==> config.mk <==
export PLATFORM = ihp-sg13g2
export DESIGN_NAME = inst_decoder
export DESIGN_NICKNAME = d
export VERILOG_FILES = /design/src/rtl/cpu_pkg.sv /design/src/rtl/inst_class.sv /design/src/rtl/inst_decoder.sv
export SDC_FILE = /design/constraint.sdc
export NUM_CORES = 1
export LEC_CHECK = 0
export ABC_CLOCK_PERIOD_IN_PS = 3100
export BUFFER_PORTS_ARGS = -buffer_cell sg13g2_buf_2
export CAP_MARGIN = 20
export CORE_MARGIN = 20
export CORE_UTILIZATION = 47
export CTS_BUF_LIST = sg13g2_buf_8
export CTS_CLUSTER_SIZE = 7
export DETAILED_ROUTE_END_ITERATION = 10
export GPL_TIMING_DRIVEN = 0
export PLACE_DENSITY_LB_ADDON = 0.15
export SETUP_SLACK_MARGIN = 0.1
export SLEW_MARGIN = 5
export SYNTH_ARGS = -nofsm -noshare
export SYNTH_HDL_FRONTEND = slang
export SYNTH_HIERARCHICAL = 1
export SYNTH_SLANG_ARGS = --single-unit
==> constraint.sdc <==
create_clock -name CLK -period 3.1 [get_ports CLK]
set_clock_uncertainty 0.15 [all_clocks]
set_input_delay 0.62 -clock CLK [delete_from_list [all_inputs] [get_ports CLK]]
set_output_delay 0.62 -clock CLK [all_outputs]
set_load 0.05 [all_outputs]
==> src/rtl/cpu_pkg.sv <==
// Shared definitions for the CPU front end: phase encoding, instruction
// field positions, and the ikind class patterns used by the decoder and ALU.
package cpu_pkg;

    localparam logic [31:0] DEFAULT_RESET_PC = 32'h0000_0000;

    // One-hot phase bit indices.
    localparam int unsigned PH_FETCH_BIT  = 0;
    localparam int unsigned PH_DECODE_BIT = 1;
    localparam int unsigned PH_EXEC_BIT   = 2;
    localparam int unsigned PH_MEM_BIT    = 3;
    localparam int unsigned PH_WB_BIT     = 4;

    typedef enum logic [4:0] {
        PH_FETCH  = 5'b1 << PH_FETCH_BIT,
        PH_DECODE = 5'b1 << PH_DECODE_BIT,
        PH_EXEC   = 5'b1 << PH_EXEC_BIT,
        PH_MEM    = 5'b1 << PH_MEM_BIT,
        PH_WB     = 5'b1 << PH_WB_BIT
    } phase_t;

    // Instruction register field positions.
    localparam int unsigned OPC_MSB  = 31;
    localparam int unsigned OPC_LSB  = 24;
    localparam int unsigned MOD_MSB  = 23;
    localparam int unsigned MOD_LSB  = 22;
    localparam int unsigned REG_MSB  = 21;
    localparam int unsigned REG_LSB  = 19;
    localparam int unsigned RM_MSB   = 18;
    localparam int unsigned RM_LSB   = 16;
    localparam int unsigned SIM8_MSB = 15;
    localparam int unsigned SIM8_LSB = 8;
    localparam int unsigned IM16_MSB = 15;
    localparam int unsigned IM16_LSB = 0;

    // An ikind pattern: bits where care=1 must equal value.
    typedef struct packed {
        logic [9:0] value;
        logic [9:0] care;
    } kind_pat_t;

    localparam kind_pat_t PAT_LD  = '{value: 10'b1000_1010_01, care: 10'b1111_1110_11};
    localparam kind_pat_t PAT_ST  = '{value: 10'b1000_1000_01, care: 10'b1111_1110_11};
    localparam kind_pat_t PAT_LIL = '{value: 10'b0110_0110_10, care: 10'b1111_1111_11};
    localparam kind_pat_t PAT_JR  = '{value: 10'b1111_1111_11, care: 10'b1111_1111_11};
    localparam kind_pat_t PAT_B   = '{value: 10'b1001_0000_11, care: 10'b1111_1111_11};

    // Register-register ALU ops: mod 11 with one of these opcode groups.
    localparam int unsigned RR_PAT_COUNT = 7;
    localparam kind_pat_t PAT_RR [RR_PAT_COUNT] = '{
        '{value: 10'b0000_0000_11, care: 10'b1111_1110_11},
        '{value: 10'b0010_1000_11, care: 10'b1111_1110_11},
        '{value: 10'b0010_0000_11, care: 10'b1111_1110_11},
        '{value: 10'b0000_1000_11, care: 10'b1111_1110_11},
        '{value: 10'b1111_0110_11, care: 10'b1111_1110_11},
        '{value: 10'b1000_1000_11, care: 10'b1111_1110_11},
        '{value: 10'b1000_0000_11, care: 10'b1111_1100_11}
    };

    function automatic logic kind_match(input logic [9:0] kind, input kind_pat_t pat);
        return ((kind ^ pat.value) & pat.care) == '0;
    endfunction

endpackage

==> src/rtl/inst_class.sv <==
// Combinational instruction classifier: maps ikind onto the decoder's
// instruction classes using the shared cpu_pkg patterns.
module inst_class
    import cpu_pkg::*;
(
    input  logic [9:0] ikind,
    output logic       is_ld,
    output logic       is_st,
    output logic       is_lil,
    output logic       is_jr,
    output logic       is_b,
    output logic       is_rr
);

    assign is_ld  = kind_match(ikind, PAT_LD);
    assign is_st  = kind_match(ikind, PAT_ST);
    assign is_lil = kind_match(ikind, PAT_LIL);
    assign is_jr  = kind_match(ikind, PAT_JR);
    assign is_b   = kind_match(ikind, PAT_B);

    // Register-register class: any of the RR opcode groups with mod 11.
    always_comb begin
        is_rr = 1'b0;
        for (int unsigned i = 0; i < RR_PAT_COUNT; i++) begin
            if (kind_match(ikind, PAT_RR[i])) begin
                is_rr = 1'b1;
            end
        end
    end

endmodule

==> src/rtl/inst_decoder.sv <==
// CPU front end: fetches instructions, sequences the five one-hot phases,
// exposes the instruction fields and owns the PC.
module inst_decoder
    import cpu_pkg::*;
#(
    parameter logic [31:0] RESET_PC = DEFAULT_RESET_PC
) (
    input  logic        CLK,
    input  logic        RST,
    output logic        imem_req,
    output logic [31:0] imem_addr,
    input  logic        imem_ack,
    input  logic [31:0] imem_rdata,
    output logic        dmem_req,
    output logic        dmem_we,
    input  logic        dmem_ack,
    input  logic [31:0] alu_z,
    input  logic        ct_taken,
    output logic [4:0]  phase,
    output logic [9:0]  ikind,
    output logic [2:0]  ia,
    output logic [7:0]  sim8,
    output logic [15:0] im16,
    output logic [2:0]  rf_raddr_a,
    output logic [2:0]  rf_raddr_b,
    output logic        rf_we,
    output logic [2:0]  rf_waddr,
    output logic [31:0] pc
);

    phase_t      state;
    phase_t      state_next;
    logic [31:0] ir;
    logic [31:0] pc_next;
    logic [31:0] pc_seq;
    logic [31:0] br_off;

    logic is_ld;
    logic is_st;
    logic is_lil;
    logic is_jr;
    logic is_b;
    logic is_rr;
    logic mem_op;
    logic rf_write;
    logic known_op;

    // Instruction fields, combinational from ir.
    assign ikind      = {ir[OPC_MSB:OPC_LSB], ir[MOD_MSB:MOD_LSB]};
    assign ia         = ir[REG_MSB:REG_LSB];
    assign sim8       = ir[SIM8_MSB:SIM8_LSB];
    assign im16       = ir[IM16_MSB:IM16_LSB];
    assign rf_raddr_a = ir[REG_MSB:REG_LSB];
    assign rf_raddr_b = ir[RM_MSB:RM_LSB];

    inst_class u_inst_class (
        .ikind  (ikind),
        .is_ld  (is_ld),
        .is_st  (is_st),
        .is_lil (is_lil),
        .is_jr  (is_jr),
        .is_b   (is_b),
        .is_rr  (is_rr)
    );

    assign mem_op   = is_ld | is_st;
    assign rf_write = is_ld | is_lil | is_rr;
    // Unknown opcodes must never redirect the PC, whatever the ALU reports.
    assign known_op = is_ld | is_st | is_lil | is_jr | is_b | is_rr;
    assign rf_waddr = (is_ld | is_lil) ? ir[REG_MSB:REG_LSB] : ir[RM_MSB:RM_LSB];

    assign phase     = state;
    assign imem_addr = pc;

    // Phase state register.
    always_ff @(posedge CLK or posedge RST) begin
        if (RST) begin
            state <= PH_FETCH;
        end else begin
            state <= state_next;
        end
    end

    // Next-phase selection; any illegal encoding falls back to FETCH.
    always_comb begin
        state_next = PH_FETCH;
        case (state)
            PH_FETCH:  state_next = imem_ack ? PH_DECODE : PH_FETCH;
            PH_DECODE: state_next = PH_EXEC;
            PH_EXEC:   state_next = PH_MEM;
            PH_MEM:    state_next = (mem_op && !dmem_ack) ? PH_MEM : PH_WB;
            PH_WB:     state_next = PH_FETCH;
            default:   state_next = PH_FETCH;
        endcase
    end

    // Phase-decoded request and write strobes.
    always_comb begin
        imem_req = 1'b0;
        dmem_req = 1'b0;
        dmem_we  = 1'b0;
        rf_we    = 1'b0;
        case (state)
            PH_FETCH: imem_req = 1'b1;
            PH_MEM: begin
                dmem_req = mem_op;
                dmem_we  = is_st;
            end
            PH_WB:    rf_we = rf_write;
            default: ;
        endcase
    end

    // Next PC: indirect jump, PC-relative branch, or sequential.
    always_comb begin
        pc_seq = pc + 32'd4;
        br_off = {{22{sim8[7]}}, sim8, 2'b00};
        if (ct_taken && known_op) begin
            pc_next = is_jr ? alu_z : pc_seq + br_off;
        end else begin
            pc_next = pc_seq;
        end
    end

    // Instruction register loads on fetch ack; PC advances at writeback.
    always_ff @(posedge CLK or posedge RST) begin
        if (RST) begin
            ir <= '0;
            pc <= RESET_PC;
        end else begin
            if (state == PH_FETCH && imem_ack) begin
                ir <= imem_rdata;
            end
            if (state == PH_WB) begin
                pc <= pc_next;
            end
        end
    end

endmodule

-- Yosys cells after proc, flatten, opt, wreduce, memory -nomap -nowiden
Cells that the tools add are included.
- bitwise gates (word level): 19
- $add $sub $neg: 2
- reductions and logical operators: 16
- equal/unequal tests: 5
- mux-type cells: 17
- operators by type and width (operator ; count):
    $logic_not A10 Y1 ; 12
    $mux W32 ; 2
    $add A32 B3 Y32 const B ; 1
    $add A32 B32 Y32 ; 1
    $pmux W5 S4 ; 1
    $not A4 Y4 ; 4
    $not A3 Y3 ; 4
    $mux W1 ; 11
    $not A10 Y10 ; 1
    $not A8 Y8 ; 1
    $or A1 B1 Y1 ; 7
    $eq A5 B1 Y1 const B ; 1
    $eq A5 B2 Y1 const B ; 1
    $eq A5 B3 Y1 const B ; 1
    $eq A5 B4 Y1 const B ; 1
    $eq A5 B5 Y1 const B ; 1
    $mux W5 ; 1
    $not A5 Y5 ; 1
    $logic_and A1 B1 Y1 ; 3
    $mux W3 ; 1
    $mux W2 ; 1
    $not A2 Y2 ; 1
    $logic_not A1 Y1 ; 1
- word-level logic and storage cells: 62
- bits in registers: 69
- bits of input ports: 69

-- Logic depth before layout (Yosys ltp)
Gate-level depths: netlist of the first run.
- depth in word-level cells: 12
- gate-level depth with buffers: 15
- gate-level depth less buffers: 11

-- Hierarchy
The synthesis of the first run kept the hierarchy.
- by module, submodules not included (module ; cells each ; times used ; area each (µm²)):
    inst_decoder ; 795 ; 1 ; 10874.3
    inst_class ; 23 ; 1 ; 217.7

-- Worst setup path before layout of the first run
OpenSTA, ideal clock, no wires.
- path type: register to register
- from: register pc[2], in the netlist imem_addr[2]
- to: register pc[28], in the netlist imem_addr[28]
- path slack: 0.614 ns
- data required time: 2.811 ns
- arrival time: 2.197 ns
- stages on the path, launching flop included: 14
- clock period less this slack: 2.486 ns
- setup time: 0.139 ns
- path buffers: 3
- cells stage by stage: dfrbpq_1 -> buf_16 -> nand4_1 -> buf_4 -> nor4_2 -> and4_1 -> buf_2 -> xnor2_1 -> or4_1 -> nand2b_1 -> nand3_1 -> o21ai_1 -> mux2_1 -> a221oi_1
- word-level cells in the longest chain between the ends: 4
- ends and longest elaborated chain (element ; RTL line ; source):
    from (decl) ; inst_decoder.sv:28 ; output logic [31:0] pc
    from (signal assigned) ; inst_decoder.sv:135 ; pc <= pc_next;
    $add A32 B3 Y32 (*) ; inst_decoder.sv:116 ; pc_seq = pc + 32'd4;
    $add A32 B32 Y32 ; inst_decoder.sv:119 ; pc_next = is_jr ? alu_z : pc_seq + br_off;
    $mux W32 ; inst_decoder.sv:119 ;
    $mux W32 (*) ; inst_decoder.sv:118 ; if (ct_taken && known_op) begin
Mark *: on every way between the ends. The rest lies on a longest branch, timed or not.
A chain may end at the register's enable or synchronous reset.

-- Worst setup path after layout of the first run
- from: register pc[13], in the netlist imem_addr[13]
- to: register pc[28], in the netlist imem_addr[28]
Same word-level chain as after synthesis.

==> flow_summary.ini, run 1 <==
[worst_setup_path]
critPathRequiredTime_ns = 3.04
cpMaxStageDelayCell = nor4_2
worstReg2RegStart = imem_addr[13]
worst_setup_path_end_kind = register
max_stage_delay_ns = 0.37
reg2reg_slack_ns = 0.15
startpoint = imem_addr[13]
r2r_cells = 15
r2r_end = imem_addr[28]
path_class = register to register
crit_path_max_fanout = 8
crit_path_start_kind = register
cp_cell_sequence = buf_8, buf_1, nand4_1, buf_4, nor4_2, xnor2_1, inv_1, nand4_1, nor3_2, a22oi_1, buf_4, buf_2, o21ai_1, mux2_1, a221oi_1
crit_path_end = imem_addr[28]
arrival_ns = 2.88

[timing]
grt_setup_unrepaired = true
slew_headroom_pct = 77.4
fmax_mhz = 339
drv_fanout = 1
setup_viol = 0
worst_slack_ns = 0.151
holdWs_ns = 0.167
min_period_over_period_pct = 95.1
drv_slew = 0
tightest_slew_ns = 0.567
final.min_clock_period_ns = 2.95
finalHoldViolCount = 0
timing.setup.tns_ns = 0

[placed_design]
io_buffers = 187
dpl.cell_count = 1065
hpwl_um = 26200
place_congestion = 0.569
pre_cts_ws_ns = 0.0333

[clocking]
cts.path.max_buffers = 2
cts_tree = done
clk_latency_ns = 0.24
clock-sinks = 69
cts_hold_buf = 0
clock-root-buffer = buf_8
cts_made_buffers = 17
path_clk_slew_ns = 0.03
cts_htree_levels = 4

[routing]
drt_iter0_markers = 440
final_antenna_net_count = 0
drc = 0
first_pass_iters = 4
routed_wl_um = 32600
via_per_inst = 6.37
wire_per_inst_um = 29.6
dr_total_vias = 7021

[synth]
synth_seq_cells = 69
syn_nets = 887
synthTopCellsByCount = buf_1, nand2_1, dfrbpq_1
synth_top_area_cell = dfrbpq_1
synth_area_leaders = dfrbpq_1, mux2_1, buf_1
synth_ff_type = dfrbpq_1
synth_area_um2 = 11100
synth.most_common_cell = buf_1
netlist.area_leader.share_pct = 30.5
avgSynthCellArea_um2 = 13.6
synthCells = 818
ys_warn_count = 4
synth-seq-area-share_pct = 30.5
ys_types = 39

[finish]
antenna_cells = 0
drive_above_1_share_pct = 23.2
fin_util_pct = 61.1
area_growth_pct = 24.3
layout.cells.non_filler = 1103
nets = 1163

[grt]
grtUsagemetal2_pct = 26.6
antenna_found_initial = 0
gr-total-overflow = 0
busiest_layer = Metal2
use_metal3_pct = 19.0
grt_pass1_vias = 6970
grt_pass1_wl_um = 48500
grt_max_degree = 17
grt_use_metal4_pct = 1.06
track_usage_pct = 11.5

[pwr]
leakage_uw = 0.615
cellPowerDensity_nw_per_um2 = 364
ir_drop_mv = 5.89

[die]
io_pins = 188
fp.coreArea_um2 = 22600
start_util_pct = 49.1
die_height_um = 194
tapCellCount = 0
die_area_um2 = 37500
rows = 39
die_x_um = 194

[run]
maxCapViolCount = 0

[outcome]
violations = max-fanout violations
outcome = complete, but fails checks

[worst_hold_path]
hp-class = register to register
[how the worst min path moves through the flow]
stage | startpoint | to | slack [ns] | depth (start not counted)
3_5_place_dp | ir[4] | ir[4] | 0.16 | 1
2_1_floorplan | phase[0] | phase[4] | 0.17 | 2
5_1_grt | ir[1] | ir[1] | 0.18 | 1
6_report | ir[6] | ir[6] | 0.17 | 1
4_1_cts | ir[6] | ir[6] | 0.17 | 1
3_3_place_gp | ir[5] | ir[5] | 0.16 | 1
[registers in the layout (all words and copies together) (netlist names)]
register,flops
imem_addr,32
ir,32
phase,5
[layer usage]
layer,wire length (µm),vias up
Metal1,-,3474
Metal2,15300,3252
Metal3,15100,285
Metal4,1950,10
Metal5,188,-
[kinds of logic (layout without fill, tap and decap cells)]
family	count (synthesis)	in the layout	share of synthesized area (%)
multiplexers	58	58	9.49
AND/OR/NAND/NOR	329	329	27.9
buffers and inverters	164	449	12.0
AO/OA/AOI/OAI	164	164	15.7
XOR/XNOR	34	34	4.45
flip-flops	69	69	30.5
[area by class of cell]
| cell class | count | area, µm² |
|---|---|---|
| Fill cell | 1305 | 8780 |
| Multi-Input combinational cell | 585 | 6380 |
| Sequential cell | 69 | 3380 |
| Timing Repair Buffer | 257 | 2230 |
| Buffer | 112 | 1050 |
| Clock buffer | 17 | 401 |
| Inverter | 52 | 288 |
| Clock inverter | 11 | 59.9 |
[cells in the final DEF (no fill, tap or decap), drive strengths merged, types with 11 or more instances in the layout]
master / instances
a21oi: 35
dfrbpq: 69
a21o: 11
a22oi: 33
nand4: 24
inv: 63
xnor2: 28
nand3: 30
a221oi: 27
nor4: 30
nor2: 54
or2: 11
buf: 386
mux2: 58
nand2: 83
o21ai: 58
and2: 20
nor3: 23
[report_power, final]
part           total, µW  switching [µW]  internal (µW)
combinational       2540            1630            904
sequential          1780             200           1580
clock                693             283            409
[critical path: cells and delay by family (launching register included)]
family,cells,cell delay (ns)
xor gates and xnor gates,1,0.27
buffers and inverters,6,0.74
AOI/OAI and AO/OA,3,0.33
and+or+nand+nor,4,0.92
DFF,1,0.21
muxes,1,0.19
[timing repair]
| item | CTS | global route |
|---|---|---|
| cloned | 0 | 0 |
| gates resized for setup | 0 | 5 |
| setup buffers | 2 | 8 |
| setup endpoints to repair | 5 | 8 |
| pin swaps | 2 | 4 |
[metrics by stage]
step | instance area (µm²) | power, µW
2_1_floorplan | 11100 | 3560
3_3_place_gp | 12800 | 4220
3_5_place_dp | 13200 | 4300
4_1_cts | 13700 | 5010
5_1_grt | 13800 | 5260
6_report | 13800 | 5010
Power figures use the tool's default switching activity.
==> inputs of run 2 (changes only) <==
--- a/config.mk
+++ b/config.mk
@@ -5,7 +5,7 @@
 export SDC_FILE = /design/constraint.sdc
 export NUM_CORES = 1
 export LEC_CHECK = 0
-export ABC_CLOCK_PERIOD_IN_PS = 3100
+export ABC_CLOCK_PERIOD_IN_PS = 3400
 export BUFFER_PORTS_ARGS = -buffer_cell sg13g2_buf_2
 export CAP_MARGIN = 20
 export CORE_MARGIN = 20
==> constraint.sdc (replaced) <==
create_clock -name CLK -period 3.4 [get_ports CLK]
set_clock_uncertainty 0.15 [all_clocks]
set_input_delay 0.68 -clock CLK [delete_from_list [all_inputs] [get_ports CLK]]
set_output_delay 0.68 -clock CLK [all_outputs]
set_load 0.05 [all_outputs]
==> flow_summary.ini, run 2 (same netlist as run 1, synthesis figures left out) <==
[outcome]
outcome = complete, but fails checks
violations = max-fanout violations

[grt]
use_metal3_pct = 19.0
gr-total-overflow = 0
grt_max_degree = 17
busiest_layer = Metal2
track_usage_pct = 11.5
grt_pass1_vias = 6957
grt_pass1_wl_um = 48400
grtUsagemetal2_pct = 26.6
antenna_found_initial = 0
grt_use_metal4_pct = 1.04

[worst_setup_path]
arrival_ns = 3.09
critPathRequiredTime_ns = 3.37
worst_path_most_repeated_cell = buf_1
path_class = register to register
r2r_end = imem_addr[29]
startpoint = imem_addr[2]
worst_setup_path_end_kind = register
worstReg2RegStart = imem_addr[2]
r2r_cells = 18
path_buf_inv = 8
cpMaxStageDelayCell = nand4_1
crit_path_start_kind = register
crit_path_max_fanout = 8
critPathTopFamily = buffers and inverters
reg2reg_slack_ns = 0.28
crit_path_end = imem_addr[29]
worst-path-stages = 18
cp_cell_sequence = buf_16, nand4_1, buf_4, buf_1, or3_2, buf_1, nor2_1, buf_1, buf_1, a21oi_1, nor4_2, nand4_1, a22oi_1, buf_4, buf_1, nor2_1, mux2_1, mux2_1
max_stage_delay_ns = 0.27

[clocking]
clock-sinks = 69
cts_setup_buffers = 0
cts_made_buffers = 17
cts_tree = done
cts_hold_buf = 0
cts.path.max_buffers = 2
path_clk_slew_ns = 0.03
cts_htree_levels = 4
clk_latency_ns = 0.24
clock-root-buffer = buf_8
ctsResizeCount = 0

[finish]
drive_above_1_share_pct = 22.7
antenna_cells = 0
layout_commonest_cell = buf_2
nets = 1156
final_cell_mix = buf_2, buf_1, nand2_1
area_growth_pct = 23.6

[timing]
setup_viol = 0
timing.setup.tns_ns = 0
slew_headroom_pct = 77.2
fmax_mhz = 321
grt_setup_unrepaired = false
holdWs_ns = 0.167
drv_slew = 0
finalHoldViolCount = 0
tightest_slew_ns = 0.570
drv_fanout = 1
min_period_over_period_pct = 91.7
final.min_clock_period_ns = 3.12

[die]
die_height_um = 194
start_util_pct = 49.1
die_area_um2 = 37500
tapCellCount = 0
die_x_um = 194
fp.coreArea_um2 = 22600
io_pins = 188
rows = 39

[routing]
wl_metal2_um = 15200
drt_iter0_markers = 400
via_per_inst = 6.40
wl_metal4_um = 2000
dr_wl_metal3_um = 15100
wire_per_inst_um = 29.6
routed_wl_um = 32500
first_pass_iters = 5
drc = 0
final_antenna_net_count = 0
dr_total_vias = 7018

[pwr]
leakage_uw = 0.619
ir_drop_mv = 5.92
cellPowerDensity_nw_per_um2 = 333

[placed_design]
place_congestion = 0.569
io_buffers = 187
hpwl_um = 26200

[run]
maxCapViolCount = 0

[worst_hold_path]
hp-class = register to register
run 2: cell types whose count changed in the layout (fill, tap and decap cells not counted), sizes merged:
cell  change
buf       -7
run 2: worst min path at each step:
stage / slack [ns] / depth (start not counted) / start / endpoint
finish: 0.17 / 1 / ir[6] / ir[6]
detailed placement: 0.16 / 1 / ir[4] / ir[4]
global placement: 0.16 / 1 / ir[5] / ir[5]
global route: 0.18 / 1 / ir[1] / ir[1]
floorplan: 0.17 / 2 / phase[0] / phase[4]
CTS: 0.17 / 1 / ir[6] / ir[6]
run 2: worst reg2reg max path: cells and delay by family (launching register included):
kind	cells	stage delay, ns
AOI/OAI and AO/OA	2	0.27
muxes	2	0.33
DFF	1	0.26
and+or+nand+nor	6	0.90
buffers and inverters	8	1.09
run 2: routing by layer:
metal / part of all wire [%] / up-vias
Metal2: 47 / 3244
Metal4: 6.1 / 10
Metal1: - / 3460
Metal5: 0.62 / -
Metal3: 46 / 304
run 2: layout make-up:
| type | instances | area [µm²] |
|---|---|---|
| Inverter | 52 | 288 |
| Clock inverter | 11 | 59.9 |
| Sequential cell | 69 | 3380 |
| Buffer | 112 | 1050 |
| Fill cell | 1305 | 8860 |
| Clock buffer | 17 | 401 |
| Multi-Input combinational cell | 585 | 6380 |
| Timing Repair Buffer | 250 | 2160 |
run 2: stage by stage:
step	util, %	area (µm²)	setup slack (ns)	total power [µW]	cells
global placement	56.7	12800	0.556	3850	1005
detailed placement	58.6	13200	0.333	3920	1065
floorplan	-	11100	0.914	3250	818
global route	60.7	13700	0.101	4780	1096
CTS	60.6	13700	0.293	4570	1093
finish	60.7	13700	0.281	4560	1096
run 2: where the power goes:
group	total [µW]	internal (µW)	switching (µW)
registers	1630	1440	184
logic	2310	819	1490
clock network	632	373	259
total	4560	2630	1930
==> inputs of run 3 (changes only) <==
--- a/config.mk
+++ b/config.mk
@@ -8,8 +8,10 @@
 export ABC_CLOCK_PERIOD_IN_PS = 3400
 export BUFFER_PORTS_ARGS = -buffer_cell sg13g2_buf_2
 export CAP_MARGIN = 20
+export CELL_PAD_IN_SITES_DETAIL_PLACEMENT = 0
+export CELL_PAD_IN_SITES_GLOBAL_PLACEMENT = 2
 export CORE_MARGIN = 20
-export CORE_UTILIZATION = 47
+export CORE_UTILIZATION = 36
 export CTS_BUF_LIST = sg13g2_buf_8
 export CTS_CLUSTER_SIZE = 7
 export DETAILED_ROUTE_END_ITERATION = 10
==> constraint.sdc (replaced) <==
create_clock -name CLK -period 3.4 [get_ports CLK]
set_clock_uncertainty 0.15 [all_clocks]
set_input_delay 0.34 -clock CLK [delete_from_list [all_inputs] [get_ports CLK]]
set_output_delay 0.34 -clock CLK [all_outputs]
set_load 0.05 [all_outputs]
==> flow_summary.ini, run 3 (same netlist as run 1, synthesis figures left out) <==
[worst_setup_path]
worst-path-stages = 20
cpMaxStageDelayCell = dfrbpq_2
arrival_ns = 3.03
cp_cell_sequence = buf_16, buf_1, nand4_1, buf_4, buf_1, or3_2, buf_1, nor2_1, buf_1, buf_2, a21oi_1, nor4_2, nand4_1, buf_2, a22oi_1, buf_4, buf_2, nor2_1, mux2_1, mux2_1
max_stage_delay_ns = 0.24
startpoint = imem_addr[2]
crit_path_max_fanout = 8
critPathTopFamily = buffers and inverters
worstReg2RegStart = imem_addr[2]
worst_path_most_repeated_cell = buf_1
crit_path_start_kind = register
path_buf_inv = 10
r2r_cells = 20
critPathRequiredTime_ns = 3.37
crit_path_end = imem_addr[29]
worst_setup_path_end_kind = register
reg2reg_slack_ns = 0.34
r2r_end = imem_addr[29]
path_class = register to register

[finish]
layout_commonest_cell = buf_2
fin_util_pct = 46.1
layout.cells.non_filler = 1100
area_growth_pct = 23.9
antenna_cells = 0
final_cell_area_um2 = 13700
nets = 1160
fill_cells = 1910
final_cell_mix = buf_2, buf_1, nand2_1
drive_above_1_share_pct = 23.2

[routing]
dr_total_vias = 6926
drt_iter0_markers = 408
drc = 0
final_antenna_net_count = 0
routed_wl_um = 35800
via_per_inst = 6.30
wire_per_inst_um = 32.6
first_pass_iters = 4

[die]
die_area_um2 = 46500
tapCellCount = 0
io_pins = 188
start_util_pct = 37.2
fp.coreArea_um2 = 29800
die_height_um = 216
rows = 45
die_x_um = 216

[grt]
grt_max_degree = 17
grt_pass1_wl_um = 52100
grt_pass1_vias = 6995
antenna_found_initial = 0
track_usage_pct = 10.2
gr-total-overflow = 0

[outcome]
outcome = complete, but fails checks
violations = max-fanout violations

[clocking]
cts_tree = done
clock-sinks = 69
clk_latency_ns = 0.24
cts_htree_levels = 4
clock-root-buffer = buf_8
path_clk_slew_ns = 0.04
cts_made_buffers = 17
cts_hold_buf = 0
cts.path.max_buffers = 2

[timing]
drv_slew = 0
tightest_slew_ns = 0.588
final.min_clock_period_ns = 3.06
slew_headroom_pct = 76.6
grt_setup_unrepaired = false
finalHoldViolCount = 0
timing.setup.tns_ns = 0
setup_viol = 0
drv_fanout = 1
fmax_mhz = 327
min_period_over_period_pct = 90.0

[placed_design]
hpwl_um = 28900
place_area_um2 = 13200
dpl.cell_count = 1065
place_congestion = 0.565
io_buffers = 187

[pwr]
leakage_uw = 1.06
cellPowerDensity_nw_per_um2 = 334
ir_drop_mv = 8.37

[worst_hold_path]
hold_depth = 3
hp-class = input pin to register
hold_start = imem_rdata[15]

[run]
maxCapViolCount = 0
[run 3: cell type report]
| class | count | area, µm² | area share (%) |
|---|---|---|---|
| Multi-Input combinational cell | 585 | 6380 | 46.4 |
| Clock buffer | 17 | 401 | 2.92 |
| Inverter | 52 | 288 | 2.10 |
| Buffer | 112 | 1050 | 7.61 |
| Timing Repair Buffer | 254 | 2190 | 16.0 |
| Clock inverter | 11 | 59.9 | 0.435 |
| Sequential cell | 69 | 3380 | 24.6 |
[run 3: worst min-delay path by stage]
stage / end / slack (ns)
final: ir[15] / 0.11
after floorplan: phase[4] / 0.17
after global placement: ir[1] / 0.16
after CTS: ir[10] / 0.1
after global routing: ir[15] / 0.09
after detailed placement: ir[0] / 0.16
[run 3: per-stage QoR]
stage	hold WS [ns]	total power [µW]	setup WS, ns
3_5_place_dp	0.160	3960	0.0747
4_1_cts	0.0960	4610	0.126
5_1_grt	0.0922	4830	0.160
2_1_floorplan	0.174	3250	0.914
6_report	0.110	4590	0.341
3_3_place_gp	0.158	3910	0.491
[run 3: what timing repair did]
| item | CTS | global route |
|---|---|---|
| resized for setup | 0 | 3 |
| setup endpoints to repair | 1 | 7 |
| pin swaps | 1 | 3 |
| hold endpoints to repair | 0 | 0 |
| setup buffers | 1 | 6 |
| gates cloned | 0 | 0 |
[run 3: where the power goes]
part	internal [µW]	switching (µW)	total, µW
sequential	1440	186	1630
clock	374	268	643
combinational	820	1500	2320
total	2640	1960	4590
[run 3: tightest hold or removal path, cell delays in order]
cell     delay (ns)
buf_2          0.06
nand2_1        0.03
o21ai_1        0.04
[run 3: routing by layer]
| layer | up-vias | wire [µm] | GRT usage (%) |
|---|---|---|---|
| Metal4 | 2 | 1360 | 0.173 |
| Metal3 | 179 | 17200 | 17.8 |
| Metal2 | 3273 | 17300 | 23.6 |
| Metal5 | - | 33 | 0 |
| Metal1 | 3472 | - | - |
